===== src/rtl/uart_tx_fifo.sv =====
// UART transmitter with a byte FIFO in front of it.
// Bytes written by the memory block are queued. They are then sent as 8N1
// frames, LSB first, with the line idling high.
// Back-to-back frames are sent with no idle gap whenever the FIFO holds data.
module uart_tx_fifo #(
  parameter int CLKS_PER_BIT = 868,
  parameter int FIFO_DEPTH   = 16
) (
  input  logic       clk,
  input  logic       rst,
  input  logic       tx_wen,
  input  logic [7:0] tx_data,
  output logic       tx,
  output logic       busy,
  output logic       fifo_full,
  output logic       overflow
);

  localparam int PTR_W  = $clog2(FIFO_DEPTH);
  localparam int CNT_W  = PTR_W + 1;
  localparam int BAUD_W = $clog2(CLKS_PER_BIT);

  localparam logic [BAUD_W-1:0] BAUD_LAST = BAUD_W'(CLKS_PER_BIT - 1);
  localparam logic [CNT_W-1:0]  CNT_FULL  = CNT_W'(FIFO_DEPTH);
  localparam logic [CNT_W-1:0]  CNT_ZERO  = {CNT_W{1'b0}};
  localparam logic [BAUD_W-1:0] BAUD_ZERO = {BAUD_W{1'b0}};

  typedef enum logic [1:0] {
    ST_IDLE  = 2'd0,
    ST_START = 2'd1,
    ST_DATA  = 2'd2,
    ST_STOP  = 2'd3
  } state_e;

  // FIFO storage and bookkeeping
  logic [7:0]        mem_q [FIFO_DEPTH];
  logic [PTR_W-1:0]  wr_ptr_q, wr_ptr_d;
  logic [PTR_W-1:0]  rd_ptr_q, rd_ptr_d;
  logic [CNT_W-1:0]  count_q, count_d;
  logic              overflow_q, overflow_d;
  logic              full_q, full_d;

  // Serialiser state
  state_e            state_q, state_d;
  logic [BAUD_W-1:0] baud_q, baud_d;
  logic [2:0]        bit_idx_q, bit_idx_d;
  logic [7:0]        shift_q, shift_d;
  logic              tx_q, tx_d;
  logic              busy_q, busy_d;

  // Handshake between FIFO and serialiser
  logic              baud_tc_s;
  logic              nonempty_s;
  logic              pop_s;
  logic              push_s;

  // Decode the terminal baud count and the FIFO push/pop decisions for this cycle
  always_comb begin
    baud_tc_s  = (baud_q == BAUD_LAST);
    nonempty_s = (count_q != CNT_ZERO);
    // The serialiser takes a byte only when it is idle, or when a stop bit ends.
    pop_s      = nonempty_s &&
                 ((state_q == ST_IDLE) || ((state_q == ST_STOP) && baud_tc_s));
    // A full FIFO still accepts a byte if the head leaves in the same cycle.
    push_s     = tx_wen && ((count_q != CNT_FULL) || pop_s);
  end

  // Next-state logic for FIFO pointers, occupancy and the sticky overflow flag
  always_comb begin
    wr_ptr_d   = wr_ptr_q;
    rd_ptr_d   = rd_ptr_q;
    count_d    = count_q;
    overflow_d = overflow_q;
    if (push_s) begin
      wr_ptr_d = wr_ptr_q + PTR_W'(1);
    end else begin
      wr_ptr_d = wr_ptr_q;
    end
    if (pop_s) begin
      rd_ptr_d = rd_ptr_q + PTR_W'(1);
    end else begin
      rd_ptr_d = rd_ptr_q;
    end
    case ({push_s, pop_s})
      2'b10:   count_d = count_q + CNT_W'(1);
      2'b01:   count_d = count_q - CNT_W'(1);
      default: count_d = count_q;
    endcase
    if (tx_wen && !push_s) begin
      overflow_d = 1'b1;
    end else begin
      overflow_d = overflow_q;
    end
  end

  // Frame sequencing: start bit, eight data bits LSB first, stop bit, with a direct reload from STOP
  always_comb begin
    state_d   = state_q;
    baud_d    = baud_q;
    bit_idx_d = bit_idx_q;
    shift_d   = shift_q;
    tx_d      = tx_q;
    case (state_q)
      ST_IDLE: begin
        baud_d = BAUD_ZERO;
        tx_d   = 1'b1;
        if (pop_s) begin
          shift_d = mem_q[rd_ptr_q];
          tx_d    = 1'b0;
          state_d = ST_START;
        end else begin
          state_d = ST_IDLE;
        end
      end
      ST_START: begin
        if (baud_tc_s) begin
          baud_d    = BAUD_ZERO;
          tx_d      = shift_q[0];
          bit_idx_d = 3'd0;
          state_d   = ST_DATA;
        end else begin
          baud_d = baud_q + BAUD_W'(1);
          tx_d   = 1'b0;
        end
      end
      ST_DATA: begin
        if (baud_tc_s) begin
          baud_d = BAUD_ZERO;
          if (bit_idx_q == 3'd7) begin
            tx_d    = 1'b1;
            state_d = ST_STOP;
          end else begin
            // shift_q[1] becomes the new LSB, so it is the next bit on the line.
            shift_d   = {1'b0, shift_q[7:1]};
            bit_idx_d = bit_idx_q + 3'd1;
            tx_d      = shift_q[1];
          end
        end else begin
          baud_d = baud_q + BAUD_W'(1);
        end
      end
      ST_STOP: begin
        if (baud_tc_s) begin
          baud_d = BAUD_ZERO;
          if (pop_s) begin
            shift_d = mem_q[rd_ptr_q];
            tx_d    = 1'b0;
            state_d = ST_START;
          end else begin
            tx_d    = 1'b1;
            state_d = ST_IDLE;
          end
        end else begin
          baud_d = baud_q + BAUD_W'(1);
          tx_d   = 1'b1;
        end
      end
      default: begin
        baud_d  = BAUD_ZERO;
        tx_d    = 1'b1;
        state_d = ST_IDLE;
      end
    endcase
    // Status flags are computed from next state so that they come out of flops.
    busy_d = (state_d != ST_IDLE) || (count_d != CNT_ZERO);
    full_d = (count_d == CNT_FULL);
  end

  // FIFO byte storage; the data is captured only on an accepted push
  always_ff @(posedge clk) begin
    if (push_s && !rst) begin
      mem_q[wr_ptr_q] <= tx_data;
    end
  end

  // Register all control state; reset aborts any frame and discards buffered bytes
  always_ff @(posedge clk) begin
    if (rst) begin
      wr_ptr_q   <= {PTR_W{1'b0}};
      rd_ptr_q   <= {PTR_W{1'b0}};
      count_q    <= CNT_ZERO;
      overflow_q <= 1'b0;
      full_q     <= 1'b0;
      state_q    <= ST_IDLE;
      baud_q     <= BAUD_ZERO;
      bit_idx_q  <= 3'd0;
      shift_q    <= 8'h00;
      tx_q       <= 1'b1;
      busy_q     <= 1'b0;
    end else begin
      wr_ptr_q   <= wr_ptr_d;
      rd_ptr_q   <= rd_ptr_d;
      count_q    <= count_d;
      overflow_q <= overflow_d;
      full_q     <= full_d;
      state_q    <= state_d;
      baud_q     <= baud_d;
      bit_idx_q  <= bit_idx_d;
      shift_q    <= shift_d;
      tx_q       <= tx_d;
      busy_q     <= busy_d;
    end
  end

  assign tx        = tx_q;
  assign busy      = busy_q;
  assign fifo_full = full_q;
  assign overflow  = overflow_q;

endmodule


===== config.mk =====
export PLATFORM = asap7
export DESIGN_NAME = uart_tx_fifo
export DESIGN_NICKNAME = d
export VERILOG_FILES = /design/src/rtl/uart_tx_fifo.sv
export SDC_FILE = /design/constraint.sdc
export NUM_CORES = 1
export LEC_CHECK = 0
export BUFFER_PORTS_ARGS = -buffer_cell BUFx2_ASAP7_75t_R
export CORE_UTILIZATION = 45
export CORNER = BC
export CTS_CLUSTER_SIZE = 8
export DETAILED_ROUTE_END_ITERATION = 7
export MAX_ROUTING_LAYER = M5
export REMOVE_ABC_BUFFERS = 1
export SKIP_LAST_GASP = 1
export SLEW_MARGIN = 20
export SYNTH_ARGS = -nofsm -noshare
export SYNTH_HDL_FRONTEND = slang
export SYNTH_SLANG_ARGS = --single-unit

===== constraint.sdc =====
# times in ps, capacitances in fF
create_clock -name clk -period 390 [get_ports clk]
set_clock_uncertainty 10 [all_clocks]
set_input_delay 19.5 -clock clk [delete_from_list [all_inputs] [get_ports clk]]
set_output_delay 19.5 -clock clk [all_outputs]
set_load 2 [all_outputs]

# After elaboration in Yosys (flattened, before gate mapping)
# Memory sizes are Yosys's and may differ from the RTL's. A register that Yosys moved wholly into a read port is not among the register bits.
# Cells that the tools add are included.
# totals
regBits	40
inputBits	11
elab_cells	78
ram_bits	128
n_memories	1
# mem_list
name	depth	word_bits	rd	rd_clocked_by_memory_dff	write_ports	line	rtl
mem_q	16	8	1	1	1	36	logic [7:0] mem_q [FIFO_DEPTH];
# op_classes
mux	28
n_addsub	6
reduce_logical	19
n_eq_ne	13
# op_table
op	count
8-bit 2-to-1 mux	4
8-bit one-hot mux with 3 select lines	1
10-bit one-hot mux with 2 select lines	1
10-bit by 1-bit adder with 10-bit output (second input constant)	1
10-bit equality test (second input constant)	1
10-bit 2-to-1 mux	1
5-bit one-hot mux with 2 select lines	1
5-bit nonzero test	2
3-bit 2-to-1 mux	3
4-bit by 1-bit adder with 4-bit output (second input constant)	2
1-bit 2-to-1 mux	8
2-bit 2-to-1 mux	4
4-bit 2-to-1 mux	2
2-bit inequality test (second input constant)	4
2-bit one-hot mux with 4 select lines	1
4-bit AND reduction	2
2-bit equality test (second input constant)	3
3-bit one-hot mux with 2 select lines	1
5-bit by 1-bit adder with 5-bit output (second input constant)	1
5-bit equality test (second input constant)	1
1-bit logical AND	5
5-bit inequality test (second input constant)	1
5-bit by 1-bit subtractor with 5-bit output (second input constant)	1
2-bit by 1-bit equality test with 1-bit output (second input constant)	2
9 further kinds	13

# Depth between registers and ports, before layout
# Gate-level depths: netlist of the first run.
# logic_depth
ltp_word	10
depth_mapped	11
depth_no_buf	10

# Worst setup path after synthesis of the first run
# OpenSTA, ideal clock, no wires.
# synth_path
path_kind	register -> register
startpoint	register count_q[1]
endpoint	register busy_q (netlist: busy)
setup_slack_ps	95.1
path_stages_with_launch	10
arrival_ps	278.0
required_ps	373.1
period_less_slack_ps	294.9
n_path_buf	0
cell_sequence	DFFHQNx1 -> AND5x1 -> NOR2x1 -> AND2x2 -> FAx1 -> NOR2x1 -> OA211x2 -> OR3x1 -> AO222x2 -> AO211x2
# synth_via
elab_chain_len	8
# synth_lines
item	line	rtl
from (decl)	39	logic [CNT_W-1:0] count_q, count_d;
from (signal assigned)	193	count_q <= count_d;
5-bit nonzero test	60	nonempty_s = (count_q != CNT_ZERO);
1-bit logical AND	62	pop_s = nonempty_s &&
1-bit logical OR	65	push_s = tx_wen && ((count_q != CNT_FULL) || pop_s);
1-bit logical AND	65	
2-bit by 1-bit equality test with 1-bit output / 2-bit equality test (equally long branches)	84	case ({push_s, pop_s})
5-bit one-hot mux with 2 select lines	84	
5-bit nonzero test	165	busy_d = (state_d != ST_IDLE) || (count_d != CNT_ZERO);
1-bit logical OR *	165	
to (signal assigned)	201	busy_q <= busy_d;
to (decl)	49	logic busy_q, busy_d;
# Mark *: on every way between the ends. The rest lies on a longest branch, timed or not.
# A chain may end at the register's enable or synchronous reset.

# Worst setup path in the final report of the first run
# layout_path
startpoint	register baud_q[0]
endpoint	memory mem_q[14][4]
# layout_via
elab_chain_len	9
# layout_lines
item	line	rtl
from (decl)	45	logic [BAUD_W-1:0] baud_q, baud_d;
from (signal assigned)	197	baud_q <= baud_d;
10-bit equality test	59	baud_tc_s = (baud_q == BAUD_LAST);
1-bit logical AND	63	((state_q == ST_IDLE) || ((state_q == ST_STOP) && baud_tc_s));
1-bit logical OR	63	
1-bit logical AND	62	
1-bit logical OR	65	
1-bit logical AND	65	
1-bit logical AND	171	if (push_s && !rst) begin
1-bit 2-to-1 mux	171	
1-bit 2-to-1 mux (not written as such)	172	mem_q[wr_ptr_q] <= tx_data;
to (decl)	36	
# Every way passes these cells.

==> impl_metrics.py, run 1 <==
metrics = {
    "synthesis": {
        "netlist_instances": 954,
        "synth_top_flop_cell": "DFFHQNx1_ASAP7_75t_R",
        "synthesis.area_um2": 123,
        "ys_types": 36,
        "postSynthAreaPerCell_um2": 0.129,
        "synth_sequential_area_ratio_pct": 40.8,
        "yosys_warnings": 1,
        "synth_seq_cells": 172,
        "asyncSetResetFlopFracSynth_pct": 0,
    },
    "flow_run": {
        "maxCapViolCount": 0,
    },
    "global_route": {
        "track_usage_pct": 10.5,
        "first_global_vias": 6815,
        "grt_max_degree": 37,
        "wire_length_of_the_first_global_routing_pass_um": 3550,
        "overflow": 0,
    },
    "critical_path": {
        "worst_path_dominant_cell_family": "simple AND/OR/NAND/NOR gates",
        "type_of_element_capturing_the_critical_path": "flip-flop",
        "crit_path_max_incr_delay_ps": 79,
        "worst_ep_required_time_ps": 435,
        "timing.critical_path.from_type": "flip-flop",
        "crit_arrival_ps": 361,
        "path_cells": "OR4x1 -> NOR3x2 -> AOI21x1 -> AO21x2 -> OR5x1 -> NAND2x1 -> OA21x2",
        "path_buf_inv": 0,
        "cp_slowest_cell": "OR5x1_ASAP7_75t_R",
        "criticalPathCategory": "flip-flop to flip-flop",
        "maximum_fanout_along_the_worst_path": 21,
    },
    "timing": {
        "finalHoldWorstSlack_ps": 0.545,
        "rsz0062_at_grt": "false",
        "final_critical_path_setup_slack_ps": 74.3,
        "fin_crit_sh_pct": 81.0,
        "worstMarginPinSlew_ps": 136,
        "finalSetupViolations": 0,
        "slew-limit-headroom_pct": 57.6,
        "fin_max_slew_vios": 0,
        "timing_hold_violations_final": 0,
        "final.min_clock_period_ps": 316,
        "final.setup.tns_ps": 0,
        "achievable-frequency_mhz": 3170,
    },
    "routing": {
        "detailroute.via_count": 7822,
        "firstDrtPassIters": 4,
        "m4_wirelength_um": 127,
        "route.detailed.vias_per_inst": 7.26,
        "drt-m2-wl_um": 1060,
        "postRouteAntennaNets": 0,
        "drt-initial-drc-count": 239,
        "routed_wl_um": 2230,
        "m3_length_um": 1010,
        "wire_per_inst_um": 2.06,
        "remaining_design_rule_violation_count": 0,
    },
    "clock_tree": {
        "cts_max_level": 4,
        "cts.root.buffer_cell": "BUFx4_ASAP7_75t_R",
        "clock_latency_ps": 66,
        "cts-buffers-inserted": 17,
        "post_cts_hold_buffer_count": 22,
        "clkSinkCount": 172,
        "path_clk_slew_ps": 20,
        "cts_setup_buffers": 0,
        "cts_resized": 0,
        "tritoncts": "done",
        "clock_tree.buffer_depth": 2,
    },
    "floorplanning": {
        "initial_utilization_pct": 46.1,
        "design.portCount": 15,
        "dieHeight_um": 18.5,
        "fp.dieW_um": 18.5,
        "rows": 60,
        "fp.coreArea_um2": 267,
        "floorplan.die_area_um2": 344,
    },
    "pwr": {
        "p_int_mw": 1.63,
        "switching_share_pct": 33.1,
        "share_seq_of_total_power_pct": 39.7,
        "combinationalPowerShare_pct": 36.3,
        "power_mw": 2.43,
        "power_density_nw_per_um2": 18900,
        "switchingPower_uw": 806,
        "peakVddDrop_mv": 7.94,
        "p_leak_nw": 82.8,
        "power.share.clock_pct": 23.9,
    },
    "final_layout": {
        "antennaDiodeCount": 0,
        "area_growth_pct": 4.79,
        "layout.nets": 957,
        "layout.cells.most_common": "NAND2x1_ASAP7_75t_R",
        "most_used_cells_in_the_layout_excluding_fill_and_tap_cells": "NAND2x1_ASAP7_75t_R, DFFHQNx1_ASAP7_75t_R, OA21x2_ASAP7_75t_R, INVx1_ASAP7_75t_R, OA211x2_ASAP7_75t_R",
        "fillerInstances": 1397,
        "drive_gt1_share_pct": 35.1,
    },
    "place": {
        "pre_cts_ws_ps": 76.2,
        "placement.io_buffers": 14,
        "detailed_place_hpwl_um": 1410,
        "gp_routability_congestion": 0.556,
    },
    "outcome": {
        "result_of_the_run": "complete, no violations",
    },
    "min_path": {
        "hold_path.class": "primary input to flip-flop",
    },
}
-- kinds of logic (layout without fill, tap and decap cells) --
kind of cell               count (synthesis)  after routing  synth area share (%)
xor gates and xnor gates                  10             10                  1.30
adders and majority gates                  1              1                 0.166
AOI/OAI and AO/OA                        257            257                  23.2
and+or+nand+nor                          355            355                  25.7
buffers and inverters                    159            163                  8.82
DFF                                      172            172                  40.8
-- worst reg2reg max path: cells and delay by family (launching register included) --
family | cells | stage delay (ps)
flops | 1 | 49
compound gates | 3 | 84
simple gates | 4 | 164
-- power by group through the flow --
| stage | clock (mW) | combinational, mW | sequential (mW) |
|---|---|---|---|
| 3_5_place_dp | 0 | 0.876 | 0.988 |
| 5_1_grt | 0.609 | 0.925 | 0.973 |
| 2_1_floorplan | 0 | 0.730 | 1.03 |
| 4_1_cts | 0.589 | 0.884 | 0.967 |
| 3_3_place_gp | 0 | 0.876 | 0.990 |
| 6_report | 0.582 | 0.883 | 0.966 |
-- cell usage after synthesis (15+ instances only) --
library cell          count  area share, %
AND2x2_ASAP7_75t_R       24            1.7
DFFHQNx1_ASAP7_75t_R    172             41
NAND2x1_ASAP7_75t_R     202             14
INVx1_ASAP7_75t_R        85            3.0
BUFx3_ASAP7_75t_R        17            1.2
OA21x2_ASAP7_75t_R      137             11
OR4x1_ASAP7_75t_R        16            1.3
OR3x1_ASAP7_75t_R        47            3.3
OA211x2_ASAP7_75t_R      68            6.4
AO21x1_ASAP7_75t_R       15            1.1
AND3x1_ASAP7_75t_R       33            2.3
BUFx2_ASAP7_75t_R        39            2.3
OAI21x1_ASAP7_75t_R      15            1.4
-- sequential cells by signal, indices dropped and copies added (netlist names), 2 cells and up, named ones only --
| name | cells |
|---|---|
| baud_q | 10 |
| bit_idx_q | 3 |
| count_q | 5 |
| mem_q | 128 |
| rd_ptr_q | 4 |
| shift_q | 8 |
| state_q | 2 |
| wr_ptr_q | 4 |
-- final cells by class --
cell class / count / area, µm² / share of cell area, %
clock inverter: 12 / 2.10 / 1.63
tap: 120 / 3.50 / 2.71
timing repair buffer: 46 / 3.62 / 2.80
multi-input combinational: 623 / 62.1 / 48.1
clock buffer: 20 / 3.79 / 2.94
inverter: 85 / 3.72 / 2.88
sequential: 172 / 50.2 / 38.9
-- final timing paths --
path,slack (ps),start,depth (start not counted),to
max,74,baud_q[0],7,mem_q[14][4]
min,0.5,tx_data[4],4,mem_q[10][4]
max reg2reg,74,baud_q[0],7,mem_q[14][4]
min reg2reg,30,shift_q[4],1,shift_q[4]
-- layer usage --
metal  vias to the layer above  global-route usage, %  share of wire (%)
M6                           0                      -                  0
M5                           0                   1.69                1.2
M1                        3176                      -                  -
M7                           -                      -                  0
M3                         275                   14.6                 46
M4                          23                   1.61                5.7
M2                        4348                   21.5                 48
-- stage by stage --
step	std cells	util, %	area [µm²]
6_report	1078	48.3	129
5_1_grt	1078	48.3	129
4_1_cts	1078	48.3	129
3_5_place_dp	1024	45.5	121
3_3_place_gp	1024	45.5	121
2_1_floorplan	880	-	116
(Power assumes the default switching activity.)
==> inputs of run 2 (changes only) <==
- clock period: 390 -> 280 ps (I/O delays scaled with it)
==> run 2 against run 1 <==
Against the previous run: non-clock buffer count rose by 57; power rose by 50%; via count rose by 2.5%; hold slack improved by 3.4 ps; critical endpoint is now busy; largest cell class unchanged; largest power group is now combinational logic.
==> impl_metrics.py, run 2 (synthesis gave the netlist of run 1 again) <==
metrics = {
    "outcome": {
        "result_of_the_run": "complete, no violations",
    },
    "timing": {
        "final.min_clock_period_ps": 275,
        "final_critical_path_setup_slack_ps": 5.09,
        "rsz0062_at_grt": "true",
        "fin_max_slew_vios": 0,
        "final.setup.tns_ps": 0,
        "finalHoldWorstSlack_ps": 3.94,
        "worstMarginPinSlew_ps": 114,
        "achievable-frequency_mhz": 3640,
        "slew-limit-headroom_pct": 64.5,
        "timing_hold_violations_final": 0,
        "finalSetupViolations": 0,
        "fin_crit_sh_pct": 98.2,
    },
    "floorplanning": {
        "design.portCount": 15,
        "dieHeight_um": 18.5,
        "fp.dieW_um": 18.5,
        "rows": 60,
        "fp.coreArea_um2": 267,
        "floorplan.die_area_um2": 344,
        "initial_utilization_pct": 46.1,
    },
    "final_layout": {
        "most_used_cells_in_the_layout_excluding_fill_and_tap_cells": "NAND2x1_ASAP7_75t_R, DFFHQNx1_ASAP7_75t_R, OA21x2_ASAP7_75t_R, INVx1_ASAP7_75t_R, OA211x2_ASAP7_75t_R",
        "fillerInstances": 1400,
        "finish.utilization_pct": 51.1,
        "layout.cells.most_common": "NAND2x1_ASAP7_75t_R",
        "largest_registers_ranked_by_flip_flop_count": "mem_q (128), baud_q (10), shift_q (8)",
        "final_cell_area_um2": 136,
        "layout.nets": 1015,
        "top_register": "mem_q",
        "final_cell_count_no_fill": 1136,
        "drive_gt1_share_pct": 38.8,
        "largest_register_ff_count": 128,
        "area_growth_pct": 10.7,
        "antennaDiodeCount": 0,
        "area_taken_by_flip_flops_and_latches_um2": 50.2,
        "area_of_the_multi_input_gates_um2": 62.1,
    },
    "critical_path": {
        "rr_worst_depth": 10,
        "cp_slowest_cell": "DFFHQNx2_ASAP7_75t_R",
        "crit_arrival_ps": 325,
        "path_cells": "NOR2x1 -> AND5x1 -> AO21x1 -> AND2x2 -> FAx1 -> NOR2x1 -> OA211x2 -> OR3x1 -> AO222x2 -> AO211x2",
        "timing.critical_path.from_type": "flip-flop",
        "timing.critical_path.depth": 10,
        "type_of_element_capturing_the_critical_path": "flip-flop",
        "criticalPathCategory": "flip-flop to flip-flop",
        "path_buf_inv": 0,
        "maximum_fanout_along_the_worst_path": 5,
        "worst_ep_required_time_ps": 330,
        "worst_path_dominant_cell_family": "compound AO/OA/AOI/OAI gates",
        "crit_path_max_incr_delay_ps": 50,
        "path_common_cell": "NOR2x1_ASAP7_75t_R",
    },
    "clock_tree": {
        "path_clk_slew_ps": 14,
        "cts_max_level": 4,
        "clock_latency_ps": 66,
        "cts.root.buffer_cell": "BUFx4_ASAP7_75t_R",
        "cts-buffers-inserted": 17,
        "clock_tree.buffer_depth": 2,
        "tritoncts": "done",
        "clkSinkCount": 172,
    },
    "global_route": {
        "first_global_vias": 7209,
        "grt_max_degree": 67,
        "overflow": 0,
        "track_usage_pct": 10.6,
        "wire_length_of_the_first_global_routing_pass_um": 3600,
    },
    "place": {
        "detailed_place_hpwl_um": 1430,
        "pre_cts_ws_ps": 3.13,
        "placedCellCount": 1065,
        "dpl_cell_area_um2": 126,
        "gp_routability_congestion": 0.559,
        "placement.io_buffers": 14,
    },
    "routing": {
        "m3_length_um": 1060,
        "route.detailed.vias_per_inst": 7.05,
        "routed_wl_um": 2280,
        "drt-m2-wl_um": 1100,
        "remaining_design_rule_violation_count": 0,
        "postRouteAntennaNets": 0,
        "wire_per_inst_um": 2.01,
        "drt-initial-drc-count": 199,
        "detailroute.via_count": 8014,
        "firstDrtPassIters": 4,
        "m4_wirelength_um": 98,
        "routed.top_layer": "M5",
    },
    "pwr": {
        "power_density_nw_per_um2": 26700,
        "power_mw": 3.64,
        "p_leak_nw": 92.3,
        "peakVddDrop_mv": 14.1,
    },
    "flow_run": {
        "maxCapViolCount": 0,
    },
    "min_path": {
        "min_path_cells": 5,
        "hold_path.class": "primary input to flip-flop",
    },
}
run 2: changes by cell type in the layout (fill, tap and decap cells not counted), sizes merged:
cell / delta
AO21: +1
INV: -4
BUF: +59
CKINVDC: +2
run 2: final cells by class:
type	count	area share, %
clock inverters	10	1.77
repair buffers	103	6.66
multi-input cells	624	45.6
flip-flops and latches	172	36.8
inverters	85	2.73
clock buffers	22	3.84
well taps	120	2.57
run 2: metal layers:
| metal | GRT usage (%) | vias to the layer above |
|---|---|---|
| M1 | - | 3294 |
| M2 | 20.9 | 4469 |
| M3 | 15.5 | 225 |
| M4 | 1.47 | 26 |
| M5 | 1.76 | 0 |
| M6 | - | 0 |
| M7 | - | - |
run 2: tightest hold or removal path, cell delays in order:
cell,delay (ps)
BUFx2_ASAP7_75t_R,10
BUFx2_ASAP7_75t_R,12
BUFx2_ASAP7_75t_R,25
AO221x1_ASAP7_75t_R,20
INVx1_ASAP7_75t_R,5
run 2: path summary, 6_finish.rpt:
| kind | start | endpoint | slack [ps] |
|---|---|---|---|
| max reg2reg | state_q[0] | busy | 5 |
| min | rst | bit_idx_q[1] | 4 |
| min reg2reg | shift_q[3] | shift_q[3] | 30 |
| max | state_q[0] | busy | 5 |
run 2: timing repair:
action / 4_1_cts / 5_1_grt
hold buffers: 33 / 1
endpoints found under the setup margin: 0 / 4
resized for setup: 0 / 1
setup buffers: 0 / 4
endpoints found under the hold margin: 145 / 4
run 2: power by group:
part	internal, mW	total (mW)	switching (mW)
Sequential	1.19	1.31	0.117
Clock	0.569	0.989	0.420
Combinational	0.723	1.34	0.622
Total	2.49	3.64	1.16
==> inputs of run 3 (changes only) <==
- ABC_AREA: default -> 1
- CORE_UTILIZATION: 45 -> 57
- PLACE_DENSITY: default -> 0.78
==> run 3 against run 2 <==
Against the previous run: the flow now finishes with violations (hold timing); first-iteration DRC count decreased by 23%; wire length increased by 15%; combinational power increased by 14%; cell area increased by 5.0%; via count increased by 13%; area after synthesis increased by 4.9%; largest power group unchanged; highest routed layer unchanged.
==> impl_metrics.py, run 3 <==
metrics = {
    "pwr": {
        "share_seq_of_total_power_pct": 34.5,
        "p_int_mw": 2.40,
        "peakVddDrop_mv": 11.8,
        "power_density_nw_per_um2": 25700,
        "switching_share_pct": 34.8,
        "p_leak_nw": 95.5,
        "power.share.clock_pct": 23.9,
        "combinationalPowerShare_pct": 41.6,
        "switchingPower_mw": 1.28,
        "power_mw": 3.68,
    },
    "timing": {
        "finalSetupViolations": 0,
        "achievable-frequency_mhz": 3600,
        "final.min_clock_period_ps": 278,
        "rsz0062_at_grt": "true",
        "fin_max_slew_vios": 0,
        "slew-limit-headroom_pct": 52.1,
        "worstMarginPinSlew_ps": 153,
        "finalHoldWorstSlack_ps": -0.137,
        "fin_crit_sh_pct": 99.3,
        "timing_hold_violations_final": 1,
    },
    "outcome": {
        "violations": "hold timing",
        "result_of_the_run": "finished with violations",
    },
    "routing": {
        "remaining_design_rule_violation_count": 0,
        "m4_wirelength_um": 274,
        "m3_length_um": 1320,
        "postRouteAntennaNets": 0,
        "drt-m2-wl_um": 995,
        "route.detailed.vias_per_inst": 7.37,
        "drt-initial-drc-count": 154,
        "wire_per_inst_um": 2.13,
        "firstDrtPassIters": 4,
        "routed_wl_um": 2620,
        "detailroute.via_count": 9087,
    },
    "critical_path": {
        "timing.reg2reg.setup_slack_ps": 2,
        "maximum_fanout_along_the_worst_path": 12,
        "path_buf_inv": 3,
        "type_of_element_capturing_the_critical_path": "flip-flop",
        "setup.worst_path.end": "mem_q[11][2]",
        "worst_path_dominant_cell_family": "simple AND/OR/NAND/NOR gates",
        "r2r-start": "count_q[2]",
        "worst_r2r_endpoint": "mem_q[11][2]",
        "crit_arrival_ps": 323,
        "path_common_cell": "NAND2x2_ASAP7_75t_R",
        "cp_slowest_cell": "DFFHQNx1_ASAP7_75t_R",
        "worst_ep_required_time_ps": 325,
        "crit_path_max_incr_delay_ps": 44,
        "criticalPathCategory": "flip-flop to flip-flop",
        "rr_worst_depth": 14,
        "timing.critical_path.from_type": "flip-flop",
        "timing.critical_path.depth": 14,
        "path_cells": "NAND2x2 -> INVx2 -> NAND2x2 -> OAI21x1 -> AOI21x1 -> NOR2x2 -> NOR2x2 -> AND3x4 -> NAND2x2 -> INVx5 -> NAND2x2 -> BUFx3 -> NAND2x1 -> OA21x2",
        "critPathLaunch": "count_q[2]",
    },
    "final_layout": {
        "most_used_cells_in_the_layout_excluding_fill_and_tap_cells": "AO21x1_ASAP7_75t_R, DFFHQNx1_ASAP7_75t_R, OA21x2_ASAP7_75t_R, NOR2x1_ASAP7_75t_R, AND3x1_ASAP7_75t_R",
        "largest_register_ff_count": 128,
        "top_register": "mem_q",
        "layout.cells.most_common": "AO21x1_ASAP7_75t_R",
        "antennaDiodeCount": 0,
        "layout.nets": 1122,
        "fillerInstances": 1179,
        "drive_gt1_share_pct": 31.1,
        "finish.utilization_pct": 64.2,
        "largest_registers_ranked_by_flip_flop_count": "mem_q (128), baud_q (10), shift_q (8)",
        "area_growth_pct": 10.8,
    },
    "global_route": {
        "overflow": 0,
        "wire_length_of_the_first_global_routing_pass_um": 4150,
        "track_usage_pct": 14.6,
        "first_global_vias": 8349,
        "grt_max_degree": 67,
    },
    "synthesis": {
        "yosys_warnings": 1,
        "synth_top_cells_by_count": "AO21x1_ASAP7_75t_R, DFFHQNx1_ASAP7_75t_R, OA21x2_ASAP7_75t_R, NOR2x1_ASAP7_75t_R, AND3x1_ASAP7_75t_R",
        "synth_sequential_area_ratio_pct": 38.9,
        "synth_seq_cells": 172,
        "synth_top_cell_by_area": "DFFHQNx1_ASAP7_75t_R",
        "asyncSetResetFlopFracSynth_pct": 0,
        "netlist_instances": 1045,
        "synth_top_cell_area_share_pct": 38.9,
        "ys_types": 30,
        "ys_top_cells_by_area": "DFFHQNx1_ASAP7_75t_R, AO21x1_ASAP7_75t_R, OA21x2_ASAP7_75t_R, NOR2x1_ASAP7_75t_R, AND3x1_ASAP7_75t_R",
        "synth_top_flop_cell": "DFFHQNx1_ASAP7_75t_R",
        "postSynthAreaPerCell_um2": 0.124,
        "synthesis.area_um2": 129,
        "yosys.cell_count.top_type": "AO21x1_ASAP7_75t_R",
    },
    "place": {
        "detailed_place_hpwl_um": 1610,
        "gp_routability_congestion": 0.580,
        "placement.io_buffers": 14,
    },
    "clock_tree": {
        "tritoncts": "done",
        "clock_latency_ps": 66,
        "cts_max_level": 4,
        "clkSinkCount": 172,
        "cts.root.buffer_cell": "BUFx4_ASAP7_75t_R",
        "cts-buffers-inserted": 17,
        "path_clk_slew_ps": 15,
        "clock_tree.buffer_depth": 2,
    },
    "min_path": {
        "hold_path.class": "primary input to flip-flop",
        "worst_hold_startpoint": "tx_data[2]",
    },
    "floorplanning": {
        "initial_utilization_pct": 57.9,
        "fp.dieW_um": 17.0,
        "fp.coreArea_um2": 223,
        "dieHeight_um": 17.0,
        "design.portCount": 15,
        "rows": 55,
        "floorplan.die_area_um2": 291,
    },
    "flow_run": {
        "maxCapViolCount": 0,
    },
}
run 3: metal layers:
metal / track usage, % / part of all wire [%] / vias up
M5: 1.82 / 1.1 / 0
M7: - / 0 / -
M1: - / - / 3650
M6: - / 0 / 0
M3: 23.8 / 50 / 526
M2: 26.1 / 38 / 4885
M4: 2.57 / 10 / 26
run 3: cell families (layout without fill, tap and decap cells):
group           after synthesis  in the layout  share of synthesized area [%]
compound gates              365            365                           27.7
simple gates                361            361                           25.9
flops                       172            172                           38.9
buf+inv                     144            222                           7.13
xor+xnor                      2              2                          0.249
fa+ha+maj                     1              1                          0.158
run 3: tightest hold or removal path, stage by stage:
cell and delay, ps:
BUFx2_ASAP7_75t_R 11, BUFx2_ASAP7_75t_R 13, BUFx2_ASAP7_75t_R 15, BUFx2_ASAP7_75t_R 17, OA21x2_ASAP7_75t_R 17
run 3: area by class of cell:
class                      count  area [µm²]  share of cell area [%]
sequential                   172        50.2                    35.1
tap                          110        3.21                    2.24
clock buffer                  21        4.43                    3.10
clock inverter                11        2.16                    1.51
inverter                      71        3.25                    2.27
multi-input combinational    729        69.7                    48.7
timing repair buffer         119        10.1                    7.09
run 3: worst min-delay path by stage:
stage                  end  depth (start not counted)
6_report       mem_q[7][2]                          5
5_1_grt        mem_q[7][2]                          5
4_1_cts        mem_q[7][2]                          5
3_5_place_dp   mem_q[3][4]                          2
3_3_place_gp   mem_q[7][4]                          2
2_1_floorplan   shift_q[0]                          1
run 3: repair_timing:
action	4_1_cts	5_1_grt
gates resized for setup	0	1
endpoints found under the hold margin	60	0
setup buffers	0	11
setup endpoints to repair	0	10
hold buffers	44	0
run 3: through the flow:
stage	worst slack (ps)	instance area, µm²	hold WS, ps	TNS [ps]	instances
final	1.93	143	-0.137	0	1233
after floorplan	-196	123	-1.27	-6397	972
after detailed placement	10.7	132	26.1	0	1146
after global placement	13.3	132	26.3	0	1146
after CTS	2.67	142	0.295	0	1222
after global routing	-4.45	143	0.158	-38.4	1233
run 3: power by group through the flow:
stage                     combinational, mW  clock (mW)  sequential (mW)
after floorplan                        1.17           0             1.37
after global placement                 1.48           0             1.30
after detailed placement               1.49           0             1.30
after CTS                              1.52       0.880             1.27
after global routing                   1.59       0.905             1.28
final                                  1.53       0.878             1.27
